<file path="config.mk">
export PLATFORM = ihp-sg13g2
export DESIGN_NAME = execute_stage
export DESIGN_NICKNAME = d
export VERILOG_FILES = /design/src/rtl/execute_stage.sv
export SDC_FILE = /design/constraint.sdc
export NUM_CORES = 1
export LEC_CHECK = 0
export BUFFER_PORTS_ARGS = -buffer_cell sg13g2_buf_2
export CAP_MARGIN = 20
export CORE_MARGIN = 18
export CORE_UTILIZATION = 30
export CTS_CLUSTER_DIAMETER = 120
export CTS_CLUSTER_SIZE = 5
export DETAILED_ROUTE_END_ITERATION = 10
export REMOVE_ABC_BUFFERS = 1
export SLEW_MARGIN = 40
export SYNTH_ARGS = -nofsm -noshare
export SYNTH_HDL_FRONTEND = slang
export SYNTH_SLANG_ARGS = --single-unit
</file>
<file path="constraint.sdc">
create_clock -name clk -period 7.6 [get_ports clk]
set_input_delay 0.38 -clock clk [delete_from_list [all_inputs] [get_ports clk]]
set_output_delay 0.38 -clock clk [all_outputs]
set_load 0.02 [all_outputs]
</file>
<file path="src/rtl/execute_stage.sv">
// Execute stage: ALU, NZCV condition check and condition-gated Execute->Memory register.
// Latency 1 cycle; stall_m holds the E/M register and flags, flush_m loads a bubble.
// Optional failed-condition counter enabled by defining EXEC_SQUASH_CNT_EN.
module execute_stage #(
    parameter int WIDTH = 32
) (
    input  logic             clk,
    input  logic             reset,
    input  logic [WIDTH-1:0] rd1_e,
    input  logic [WIDTH-1:0] rd2_e,
    input  logic [WIDTH-1:0] imm_ext_e,
    input  logic [3:0]       wa3_e,
    input  logic             valid_e,
    input  logic             pc_src_e,
    input  logic             reg_write_e,
    input  logic             mem_to_reg_e,
    input  logic             mem_write_e,
    input  logic             alu_src_e,
    input  logic [1:0]       flag_write_e,
    input  logic [2:0]       alu_control_e,
    input  logic [3:0]       cond_e,
    input  logic             stall_m,
    input  logic             flush_m,
    output logic [WIDTH-1:0] alu_result_m,
    output logic [WIDTH-1:0] write_data_m,
    output logic [3:0]       wa3_m,
    output logic             pc_src_m,
    output logic             reg_write_m,
    output logic             mem_to_reg_m,
    output logic             mem_write_m,
    output logic [3:0]       flags,
    output logic [15:0]      squash_cnt
);
    logic [WIDTH-1:0] w_src_b;
    logic [WIDTH-1:0] w_result;
    logic [WIDTH:0]   w_sum;
    logic [WIDTH:0]   w_diff;
    logic             w_c;
    logic             w_v;
    logic             w_n;
    logic             w_z;
    logic             w_cond_true;
    logic             w_cond_ex;
    logic             w_load;
    logic [3:0]       r_flags;
    logic             w_fn, w_fz, w_fc, w_fv;

    assign w_src_b = alu_src_e ? imm_ext_e : rd2_e;
    assign w_sum   = {1'b0, rd1_e} + {1'b0, w_src_b};
    assign w_diff  = {1'b0, rd1_e} - {1'b0, w_src_b};

    always_comb begin
        w_result = '0;
        w_c      = 1'b0;
        w_v      = 1'b0;
        case (alu_control_e)
            3'b000: begin
                w_result = w_sum[WIDTH-1:0];
                w_c      = w_sum[WIDTH];
                w_v      = (rd1_e[WIDTH-1] == w_src_b[WIDTH-1]) &&
                           (w_sum[WIDTH-1] != rd1_e[WIDTH-1]);
            end
            3'b001: begin
                // Carry is NOT borrow: set when A >= B unsigned.
                w_result = w_diff[WIDTH-1:0];
                w_c      = ~w_diff[WIDTH];
                w_v      = (rd1_e[WIDTH-1] != w_src_b[WIDTH-1]) &&
                           (w_diff[WIDTH-1] != rd1_e[WIDTH-1]);
            end
            3'b010:  w_result = rd1_e & w_src_b;
            3'b011:  w_result = rd1_e | w_src_b;
            3'b100:  w_result = rd1_e ^ w_src_b;
            3'b101:  w_result = w_src_b;
            3'b110:  w_result = rd1_e & ~w_src_b;
            default: w_result = '0;
        endcase
    end

    assign w_n = w_result[WIDTH-1];
    assign w_z = (w_result == '0);

    // Condition sees the committed flags, i.e. those of the instruction one ahead.
    assign {w_fn, w_fz, w_fc, w_fv} = r_flags;

    always_comb begin
        w_cond_true = 1'b0;
        case (cond_e)
            4'b0000: w_cond_true = w_fz;
            4'b0001: w_cond_true = ~w_fz;
            4'b0010: w_cond_true = w_fc;
            4'b0011: w_cond_true = ~w_fc;
            4'b0100: w_cond_true = w_fn;
            4'b0101: w_cond_true = ~w_fn;
            4'b0110: w_cond_true = w_fv;
            4'b0111: w_cond_true = ~w_fv;
            4'b1000: w_cond_true = w_fc & ~w_fz;
            4'b1001: w_cond_true = ~w_fc | w_fz;
            4'b1010: w_cond_true = (w_fn == w_fv);
            4'b1011: w_cond_true = (w_fn != w_fv);
            4'b1100: w_cond_true = ~w_fz & (w_fn == w_fv);
            4'b1101: w_cond_true = w_fz | (w_fn != w_fv);
            default: w_cond_true = 1'b1;
        endcase
    end

    assign w_cond_ex = valid_e & w_cond_true;
    assign w_load    = ~flush_m & ~stall_m;

    always_ff @(posedge clk) begin
        if (reset || flush_m) begin
            alu_result_m <= '0;
            write_data_m <= '0;
            wa3_m        <= '0;
            pc_src_m     <= 1'b0;
            reg_write_m  <= 1'b0;
            mem_to_reg_m <= 1'b0;
            mem_write_m  <= 1'b0;
        end else if (!stall_m) begin
            alu_result_m <= w_result;
            write_data_m <= rd2_e;
            wa3_m        <= wa3_e;
            pc_src_m     <= pc_src_e & w_cond_ex;
            reg_write_m  <= reg_write_e & w_cond_ex;
            mem_to_reg_m <= mem_to_reg_e & valid_e;
            mem_write_m  <= mem_write_e & w_cond_ex;
        end
    end

    always_ff @(posedge clk) begin
        if (reset) begin
            r_flags <= 4'b0000;
        end else if (w_load && w_cond_ex) begin
            if (flag_write_e[1]) r_flags[3:2] <= {w_n, w_z};
            if (flag_write_e[0]) r_flags[1:0] <= {w_c, w_v};
        end
    end

    assign flags = r_flags;

`ifdef EXEC_SQUASH_CNT_EN
    logic [15:0] r_squash_cnt;

    always_ff @(posedge clk) begin
        if (reset) begin
            r_squash_cnt <= '0;
        end else if (w_load && valid_e && !w_cond_true && (r_squash_cnt != 16'hFFFF)) begin
            r_squash_cnt <= r_squash_cnt + 16'd1;
        end
    end

    assign squash_cnt = r_squash_cnt;
`else
    assign squash_cnt = '0;
`endif

endmodule

</file>
-- After elaboration in Yosys (flattened, before gate mapping)
Index checks and enable logic that the tools add are counted.
- add/subtract/negate cells: 2
- equal/unequal tests: 25
- multiplexer cells: 5
- bitwise operators: 22
- reductions and logical operators: 9
- operator list (operator ; number):
    $pmux W32 S7 ; 1
    $and A32 B32 Y32 ; 2
    $add A32 B32 Y33 ; 1
    $sub A32 B32 Y33 ; 1
    $logic_not A32 Y1 ; 1
    $mux W32 ; 1
    $not A32 Y32 ; 1
    $or A32 B32 Y32 ; 1
    $xor A32 B32 Y32 ; 1
    $eq A4 B4 Y1 const B ; 6
    $eq A4 B3 Y1 const B ; 4
    $pmux W1 S14 ; 1
    $eq A3 B3 Y1 const B ; 3
    $and A1 B1 Y1 ; 8
    $eq A4 B2 Y1 const B ; 2
    $not A1 Y1 ; 7
    $eq A3 B2 Y1 const B ; 2
    $eq A4 B1 Y1 const B ; 1
    $logic_not A4 Y1 ; 1
    $ne A1 B1 Y1 ; 4
    $pmux W1 S2 ; 2
    $reduce_and A2 Y1 ; 2
    $eq A3 B1 Y1 const B ; 1
    $logic_and A1 B1 Y1 ; 3
    other kinds (4) ; 6
- bits in registers: 76
- output and inout bits: 92

-- Depth between registers and ports, before layout
Gate-level depths: netlist (run 1).
- depth after elaboration: 6
- gate-level depth with buffers: 25

-- Worst setup path before layout (run 1)
Ideal clock, no wire load.
- path kind: in2reg
- from: in alu_src_e
- to: reg r_flags[2] (netlist: flags[2])
- arrival: 3013 ps
- required time: 7473 ps
- path slack: 4460 ps
- stages on the path: 24
- cell sequence: buf_8 > buf_16 > mux2_2 > buf_8 > xnor2_1 > nor2b_1 > and4_1 > buf_8 > nand3_1 > nor4_2 > a221oi_1 > buf_4 > or3_1 > buf_4 > nand4_1 > nand3_1 > buf_4 > o21ai_1 > buf_4 > nand2_2 > a221oi_1 > a21oi_2 > or4_1 > o21ai_1
- longest elaborated chain between the ends: 5
- elaborated cells between the ends (all ways): 10
- those cells by class: 2 x add/sub; 2 x mux; 5 x bitwise; 1 x reduce/logical
- ends and longest elaborated chain (what ; line ; source):
    start: declaration ; 18 ; input logic alu_src_e,
    $mux W32 (*) ; 48 ; assign w_src_b = alu_src_e ? imm_ext_e : rd2_e;
    branches (longest 2 deep; another with $sub A32 B32 Y33) ; -- ;
    $pmux W32 S7 (*) ; 56 ; case (alu_control_e)
    $logic_not A32 Y1 (*) ; 80 ; assign w_z = (w_result == '0);
    end signal: assignment ; 133 ; if (flag_write_e[1]) r_flags[3:2] <= {w_n, w_z};
    end: declaration ; 45 ; logic [3:0] r_flags;
Mark *: on every way between the ends.
A chain may end at the register's enable or synchronous reset.

-- Worst setup path after layout (run 1)
Same ends and word-level chain as after synthesis.

==> results of run 1 <==
## cell usage after synthesis (41+ instances only)
| cell type | n | area (sq um) |
|---|---|---|
| nand3_1 | 62 | 562 |
| buf_1 | 181 | 1310 |
| mux2_1 | 51 | 925 |
| nor2_1 | 180 | 1310 |
| a21oi_1 | 179 | 1620 |
| nor3_1 | 104 | 943 |
| a22oi_1 | 41 | 445 |
| and2_1 | 61 | 553 |
| nand2_1 | 180 | 1310 |
| o21ai_1 | 168 | 1520 |
| nand2b_1 | 62 | 562 |
| buf_2 | 42 | 381 |
| dfrbpq_1 | 76 | 3720 |
| inv_1 | 43 | 234 |
| a21o_1 | 45 | 572 |
| a221oi_1 | 54 | 784 |
## critical path, cell delays in order
cell      delay (ps)
buf_2            120
buf_1            180
buf_1            150
buf_1            170
buf_1            160
inv_2            120
buf_1            190
nand3_1          110
a21oi_1          110
nand3b_1         100
o21ai_1          490
a221oi_1         140
nor3_1           190
buf_1            220
mux2_1           200
a221oi_1         240
and2_1           140
nand4_1          270
nor4_1           210
and3_1           180
nand4_1          190
or4_1            220
o21ai_1           80
## registers in the layout, summed over array words and instances (netlist names)
signal and count:
reg_write_m 1, mem_write_m 1, flags 4, pc_src_m 1, alu_result_m 32, mem_to_reg_m 1
write_data_m 32, wa3_m 4
## area by class of cell
cell class | count | area, sq um
repair buffers | 355 | 2930
tie cells | 92 | 668
flip-flops and latches | 76 | 3720
fillers | 4475 | 43000
clock inverters | 4 | 21.8
multi-input cells | 1389 | 13700
clock buffers | 17 | 749
inverters | 44 | 241
## power groups by stage
stage	registers, mW	clock network, mW	logic [mW]
finish	0.563	0.475	0.478
global route	0.564	0.510	0.524
CTS	0.563	0.491	0.470
detailed placement	0.568	0	0.468
global placement	0.568	0	0.459
floorplan	0.575	0	0.285
## cell families after synthesis
kind of cell           Yosys count  synth area share (%)
other                            2                0.0731
XOR/XNOR                        29                  2.12
AO/OA/AOI/OAI                  495                  25.5
multiplexers                    59                  6.10
buffers and inverters          293                  12.0
flip-flops                      76                  18.7
AND/OR/NAND/NOR                806                  35.5
## metal layers
layer,vias to the layer above,wire length (microns),GRT usage (%)
Metal1,6528,-,-
Metal4,16,4610,0.559
Metal5,-,121,0
Metal3,702,28400,15.3
Metal2,6182,28400,21.7
## path summary, 6_finish.rpt
| path | from | endpoint | slack, ps | cells past startpoint |
|---|---|---|---|---|
| worst max-delay path | alu_src_e | flags[2] | 3200 | 23 |
| worst min-delay path | reset | flags[3] | 230 | 2 |
| worst max register to register | flags[0] | flags[2] | 4510 | 15 |
| worst min register to register | write_data_m[20] | write_data_m[20] | 300 | 2 |
## metrics by stage
stage / worst slack, ps / hold slack [ps] / std cells
final: 3200 / 230 / 1977
after global routing: 2910 / 200 / 1977
after CTS: 3280 / 193 / 1977
after detailed placement: 2930 / 291 / 1956
after global placement: 3080 / 285 / 1956
after floorplan: 4540 / 329 / 1601
## cells in the final DEF, fill, tap and decap left out, types with 5 or more instances in the layout
cell	Yosys	final
buf_16	1	16
nor2_1	180	180
buf_2	42	194
and4_1	9	9
and3_1	9	9
nand3_1	62	62
nor3_1	104	104
a21o_1	45	45
dfrbpq_1	76	76
nand2_1	180	180
buf_1	181	161
nor4_1	34	34
a22oi_1	41	41
nand3b_1	6	6
o21ai_1	168	168
xor2_1	5	5
mux4_1	7	7
a21oi_2	8	8
tielo	1	16
or2_1	18	18
or3_1	8	8
tiehi	1	76
or4_1	17	17
a221oi_1	54	54
xnor2_1	24	24
inv_1	43	47
nand2b_1	62	62
nor2b_1	24	24
a21oi_1	179	179
nand4_1	23	23
mux2_1	51	51
and2_1	61	61
==> results.yml, run 1 <==
global_routing:
  grt_pass1_wl_microns: 91700
  grt_max_degree: 17
  grt_pass1_vias: 13000
  gr-total-overflow: 0
  grt_use_total_pct: 9.22
  grt_antenna_before_repair: 0
clocking:
  cts_hold_buffers: 0
  postCtsResizedCells: 0
  cts_tree: "built"
  post-cts-setup-buffers: 0
  root_buffer: "buf_8"
  htreeDepth: 4
  clkSinkCount: 76
  clockBufferDepth: 2
  clk_pin_slew_ps: 30
  cts_inserted_buffers: 17
  clk_latency_ps: 310
finish:
  synthToLayoutAreaGrowth_pct: 11.1
  diodes: 0
  nets: 2094
  final_core_utilization_pct: 33.9
  final_area_sq_um: 22100
  drive_gt1_share_pct: 11.6
floorplanning:
  fp.coreArea_sq_um: 65000
  die_y_microns: 293
  dieArea_sq_um: 86100
  tapcell.inserted: 0
  rows: 67
  initial_core_util_pct: 30.6
  ios: 211
  fp.dieW_microns: 293
power_and_ir_drop:
  seqPwrFrac_pct: 37.1
  clkPwrFrac_pct: 31.3
  fin_total_pwr_mw: 1.52
  power.share.combinational_pct: 31.5
  p_sw_share_pct: 30.5
  p_leak_nw: 2750
  irDropWorstVdd_mv: 2.76
  p_int_mw: 1.05
  powerDensity_nw_per_um2: 68.7
  p_sw_mw: 0.463
worst_setup_path:
  setup.worst_path.class: "primary input to flop"
  crit_path_start_kind: "primary input"
  worstPathRequired_ps: 7790
  endpoint_kind: "flop"
  arrival_ps: 4580
  cp_max_fo: 8
yosys:
  postSynthCellCount: 1760
  synth_seq_cells: 76
  ys_types: 41
  avgSynthCellArea_sq_um: 11.3
  synth.yosys.seq_area_share_pct: 18.7
  synth_ff_type: "dfrbpq_1"
  yosys_warnings: 1
  netlist_area_sq_um: 19900
timing:
  slew_viol_final: 0
  fin_crit_ps: 4400
  setup_viol: 0
  worstMarginPinSlew_ps: 642
  drv_fanout: 1
  post-route-period-util_pct: 57.9
  tns_ps: 0
  hold_viol: 0
  relSlewSlack_pct: 74.4
  skew_ps: 2.75
  fmax_ghz: 0.227
  rsz0062_at_grt: "false"
drt:
  drc: 0
  dr_total_vias: 13400
  dr.pass1.iters: 5
  post_drt_via_cell_ratio: 6.79
  antenna_left: 0
  drt_iter0_drc: 1174
  postRouteWirelength_microns: 61600
  wl_per_cell_microns: 31.2
placed_design:
  gp_congestion: 0.562
  placed_area_sq_um: 21300
  port-buffer-count: 194
  post-dp-hpwl_microns: 51300
job:
  drv_cap: 0
status:
  violations: "max-fanout violations"
  run_status: "finished, violations left"
min_path:
  hp-class: "primary input to flop"
Power figures use the tool's default switching activity.
==> run 2, diff against run 1 <==
==> constraint.sdc (replaced) <==
create_clock -name clk -period 3.9 [get_ports clk]
set_input_delay 0.195 -clock clk [delete_from_list [all_inputs] [get_ports clk]]
set_output_delay 0.195 -clock clk [all_outputs]
set_load 0.02 [all_outputs]
==> run 2 against run 1 <==
The run still ends with max-fanout violations unresolved. Sequential cell count stayed put. Design area increased by 0.67%. Highest routed layer unchanged. Sequential share of layout area shrank 0.11 points. Largest power group unchanged. Global-route usage is 0.053 points higher.
==> results.yml, run 2 (synthesis gave the netlist of run 1 again) <==
drt:
  postRouteWirelength_microns: 62000
  post_drt_via_cell_ratio: 6.77
  dr_total_vias: 13500
  drt_iter0_drc: 957
  dr.pass1.iters: 5
  wl_per_cell_microns: 31.1
  antenna_left: 0
  drc: 0
min_path:
  hp-class: "primary input to flop"
clocking:
  cts_hold_buffers: 0
  htreeDepth: 4
  clk_latency_ps: 320
  post-cts-setup-buffers: 0
  root_buffer: "buf_8"
  postCtsResizedCells: 0
  cts_inserted_buffers: 17
  clk_pin_slew_ps: 30
  clockBufferDepth: 2
  clkSinkCount: 76
  cts_tree: "built"
timing:
  setup_viol: 0
  fmax_ghz: 0.277
  hold_viol: 0
  tns_ps: 0
  skew_ps: 1.93
  worstMarginPinSlew_ps: 597
  setup_ws_ps: 291
  relSlewSlack_pct: 76.2
  drv_fanout: 1
  slew_viol_final: 0
  holdWs_ps: 61.2
  post-route-period-util_pct: 92.6
  fin_crit_ps: 3610
  rsz0062_at_grt: "false"
placed_design:
  post-dp-hpwl_microns: 51300
  pre_cts_slack_ps: 77.0
  gp_congestion: 0.554
  placed_area_sq_um: 21400
  port-buffer-count: 194
status:
  run_status: "finished, violations left"
  violations: "max-fanout violations"
finish:
  mostFrequentLayoutCell: "buf_2"
  final_core_utilization_pct: 34.2
  diodes: 0
  final_cell_mix: "197 x buf_2, 180 x nand2_1, 180 x nor2_1, 179 x a21oi_1, 173 x buf_1"
  drive_gt1_share_pct: 11.7
  nets: 2111
  final_area_sq_um: 22200
  synthToLayoutAreaGrowth_pct: 11.8
  largestRegisters: "alu_result_m: 32 flops, write_data_m: 32 flops"
floorplanning:
  dieArea_sq_um: 86100
  ios: 211
  initial_core_util_pct: 30.6
  rows: 67
  die_y_microns: 293
  fp.dieW_microns: 293
  tapcell.inserted: 0
  fp.coreArea_sq_um: 65000
worst_setup_path:
  r2r_slack_ps: 680
  setup.worst_path.class: "primary input to flop"
  crit_path_start_kind: "primary input"
  r2r_end: "flags[2]"
  critPathLaunch: "alu_src_e"
  endpoint_kind: "flop"
  reg2reg_from: "flags[0]"
  crit_path_end: "flags[2]"
  reg2reg_depth: 15
  arrival_ps: 3800
  cp_max_fo: 8
  worstPathRequired_ps: 4090
power_and_ir_drop:
  powerDensity_nw_per_um2: 133
  p_leak_nw: 2730
  irDropWorstVdd_mv: 2.11
global_routing:
  grt_pass1_wl_microns: 91900
  grt_pass1_vias: 12800
  gr-total-overflow: 0
  grt_max_degree: 17
  grt_use_total_pct: 9.27
  grt_antenna_before_repair: 0
job:
  drv_cap: 0
[run 2: cell types whose count changed in the layout (fill, tap and decap cells not counted), sizes merged]
cell         before  now
buf             372  387
dlygate4sd3       0    2
[run 2: cell type report]
cell class                 instances  area (sq um)
fill                            4515         42800
clock buffer                      17           749
clock inverter                     4          21.8
multi-input combinational       1389         13700
tie                               92           668
inverter                          44           241
sequential                        76          3720
timing repair buffer             372          3080
[run 2: worst max-delay path: stages]
cell and delay [ps]:
buf_2 130, buf_1 190, buf_1 120, nand3_1 100, a21oi_2 140, a221oi_1 150
or4_1 190, o21ai_1 320, a221oi_1 190, nor3_1 240, mux2_1 220, a221oi_1 240
and2_1 170, nand4_1 330, nor4_1 190, and3_1 170, nand4_1 220, or4_1 220
o21ai_1 80
[run 2: through the flow]
stage          total power, mW  std cells
6_report                  2.96       1994
5_1_grt                   3.13       1994
4_1_cts                   2.97       1992
3_5_place_dp              2.03       1971
3_3_place_gp              2.01       1971
2_1_floorplan             1.68       1601
[run 2: per-layer routing]
layer	routed length, microns	vias up	global-route usage [%]
Metal1	-	6562	-
Metal4	4400	23	0.449
Metal2	28900	6204	22.0
Metal3	28500	709	15.3
Metal5	188	-	0
[run 2: worst min path at each step]
stage	startpoint	end	depth (start not counted)
final	wa3_e[3]	wa3_m[3]	3
after global routing	mem_to_reg_e	mem_to_reg_m	3
after CTS	reset	flags[3]	2
after detailed placement	write_data_m[28]	write_data_m[28]	2
after global placement	write_data_m[20]	write_data_m[20]	2
after floorplan	reset	flags[3]	1
[run 2: where the power goes]
group | switching [mW] | internal [mW]
registers | 0.00873 | 1.09
logic | 0.592 | 0.348
clock network | 0.303 | 0.619
total | 0.903 | 2.06
==> run 3, diff against run 2 <==
--- a/config.mk
+++ b/config.mk
@@ -5,11 +5,12 @@
 export SDC_FILE = /design/constraint.sdc
 export NUM_CORES = 1
 export LEC_CHECK = 0
+export ABC_AREA = 1
 export BUFFER_PORTS_ARGS = -buffer_cell sg13g2_buf_2
 export CAP_MARGIN = 20
 export CORE_MARGIN = 18
 export CORE_UTILIZATION = 30
-export CTS_CLUSTER_DIAMETER = 120
+export CTS_CLUSTER_DIAMETER = 40
 export CTS_CLUSTER_SIZE = 5
 export DETAILED_ROUTE_END_ITERATION = 10
 export REMOVE_ABC_BUFFERS = 1
==> run 3 against run 2 <==
The flow still finishes with violations (max-fanout violations). Die area down 28%. Cell count is 23% lower. Synthesized cell count decreased by 30%. Sequential share of layout area is 5.8 points higher. Core utilization up 3.3 points. Global-route usage shrank 1.1 points. Design area shrank 26%. Critical endpoint unchanged.
==> results.yml, run 3 <==
timing:
  tns_ps: 0
  worstMarginPinSlew_ps: 458
  drv_fanout: 1
  rsz0062_at_grt: "false"
  relSlewSlack_pct: 81.7
  fin_crit_ps: 3520
  skew_ps: 1.65
  post-route-period-util_pct: 90.3
  hold_viol: 0
  slew_viol_final: 0
  fmax_ghz: 0.284
  setup_viol: 0
floorplanning:
  rows: 55
  die_y_microns: 248
  ios: 211
  dieArea_sq_um: 61600
  fp.dieW_microns: 248
  fp.coreArea_sq_um: 44000
  tapcell.inserted: 0
  initial_core_util_pct: 30.7
job:
  drv_cap: 0
min_path:
  hp-class: "primary input to flop"
  min_from: "reset"
  hold_depth: 2
  hold_end: "flags[2]"
drt:
  drt_iter0_drc: 445
  antenna_left: 0
  postRouteWirelength_microns: 38800
  post_drt_via_cell_ratio: 5.61
  dr_total_vias: 8637
  dr.pass1.iters: 4
  wl_per_cell_microns: 25.2
  drc: 0
global_routing:
  metal4_usage_pct: 0.353
  grt_max_degree: 17
  grt_antenna_before_repair: 0
  grt_pass1_wl_microns: 57600
  grt-busiest-layer: "Metal2"
  grt_pass1_vias: 8593
  metal2_usage_pct: 18.4
  grt_use_metal3_pct: 14.3
  grt_use_total_pct: 8.16
  gr-total-overflow: 0
finish:
  nets: 1657
  drive_gt1_share_pct: 18.7
  mostFrequentLayoutCell: "buf_2"
  synthToLayoutAreaGrowth_pct: 22.0
  seqCellArea_sq_um: 3720
  fin_cells: 1540
  diodes: 0
  final_cell_mix: "196 x buf_2, 195 x inv_1, 166 x o21ai_1, 159 x nand2_1, 152 x nor2_1"
  fillers: 3013
  multi_input_area_sq_um: 7970
  largestRegisters: "alu_result_m: 32 flops, write_data_m: 32 flops"
clocking:
  clk_latency_ps: 300
  cts_hold_buffers: 0
  clockBufferDepth: 2
  post-cts-setup-buffers: 0
  htreeDepth: 4
  cts_inserted_buffers: 17
  clkSinkCount: 76
  cts_tree: "built"
  postCtsResizedCells: 0
  root_buffer: "buf_8"
  clk_pin_slew_ps: 30
placed_design:
  port-buffer-count: 194
  place_inst: 1519
  gp_congestion: 0.552
  post-dp-hpwl_microns: 32300
yosys:
  synth_top_area_share_pct: 27.5
  synth_seq_cells: 76
  postSynthCellCount: 1239
  yosysTopAreaCell: "dfrbpq_1"
  synth.yosys.seq_area_share_pct: 27.5
  synth_area_leaders: "dfrbpq_1 28%, o21ai_1 11%, a21oi_1 9.9%"
  netlist_area_sq_um: 13500
  ys_types: 33
  yosys-top-cells-count: "191 x inv_1, 166 x o21ai_1, 159 x nand2_1"
  avgSynthCellArea_sq_um: 10.9
  synth_ff_type: "dfrbpq_1"
  yosysMostFrequentCell: "inv_1"
  yosys_warnings: 1
worst_setup_path:
  critPathLaunch: "alu_src_e"
  cpMostUsedCell: "nand2_2"
  worstPathRequired_ps: 4080
  reg2reg_depth: 22
  cp_max_fo: 8
  setup.worst_path.class: "primary input to flop"
  crit_path_start_kind: "primary input"
  endpoint_kind: "flop"
  max_stage_delay_ps: 150
  arrival_ps: 3700
  r2r_slack_ps: 800
  reg2reg_from: "flags[0]"
  r2r_end: "flags[2]"
  cp_slowest_cell: "o21ai_1"
power_and_ir_drop:
  p_leak_nw: 1770
  irDropWorstVdd_mv: 2.96
  fin_total_pwr_mw: 2.55
  powerDensity_nw_per_um2: 155
status:
  run_status: "finished, violations left"
  violations: "max-fanout violations"
run 3: changes by cell type after synthesis, sizes merged, moves of 22 or more:
| cell | before | now |
|---|---|---|
| nand2b | 62 | 9 |
| mux2 | 52 | 0 |
| a221oi | 54 | 23 |
| buf | 249 | 76 |
| a21o | 45 | 6 |
| inv | 44 | 194 |
| a22oi | 41 | 19 |
| and2 | 61 | 9 |
| nor3 | 107 | 9 |
| nor4 | 36 | 5 |
| a21oi | 187 | 152 |
| nand2 | 182 | 210 |
run 3: logic make-up after synthesis:
family                 Yosys count  synth area share [%]
XOR/XNOR                        14                  1.50
buffers and inverters          270                  13.4
AND/OR/NAND/NOR                511                  31.3
other                            2                 0.107
AO/OA/AOI/OAI                  366                  26.1
flip-flops                      76                  27.5
run 3: through the flow:
stage	hold slack [ps]	setup slack [ps]	utilization, %	instance area, sq um
finish	47.0	379	37.5	16500
global route	9.26	28.8	37.5	16500
CTS	21.9	410	37.5	16500
detailed placement	295	96.8	35.7	15700
global placement	293	147	35.7	15700
floorplan	245	611	-	13400
run 3: area by class of cell:
type | count | share of cell area [%]
Sequential cell | 76 | 22.6
Timing Repair Buffer | 266 | 14.0
Tie cell | 92 | 4.05
Multi-Input combinational cell | 891 | 48.3
Clock inverter | 4 | 0.132
Inverter | 194 | 6.43
Clock buffer | 17 | 4.54
run 3: worst max-delay path, delay by kind of cell:
kind / cells / cell delay [ps]
AO/OA/AOI/OAI: 2 / 210
buffers and inverters: 2 / 260
AND/OR/NAND/NOR: 48 / 3030
run 3: how the worst max path moves through the flow:
stage | endpoint | depth (start not counted)
2_1_floorplan | flags[2] | 19
3_3_place_gp | flags[2] | 38
3_5_place_dp | flags[2] | 38
4_1_cts | flags[2] | 38
5_1_grt | flags[2] | 38
6_report | flags[2] | 52
run 3: where the power goes:
part	switching [mW]	internal, mW
clock network	0.295	0.617
registers	0.0105	1.09
logic	0.355	0.180
total	0.661	1.89
run 3: routing by layer:
metal,up-vias,wire length [microns]
Metal2,3811,18800
Metal4,4,1420
Metal1,4609,-
Metal5,-,29
Metal3,213,18600
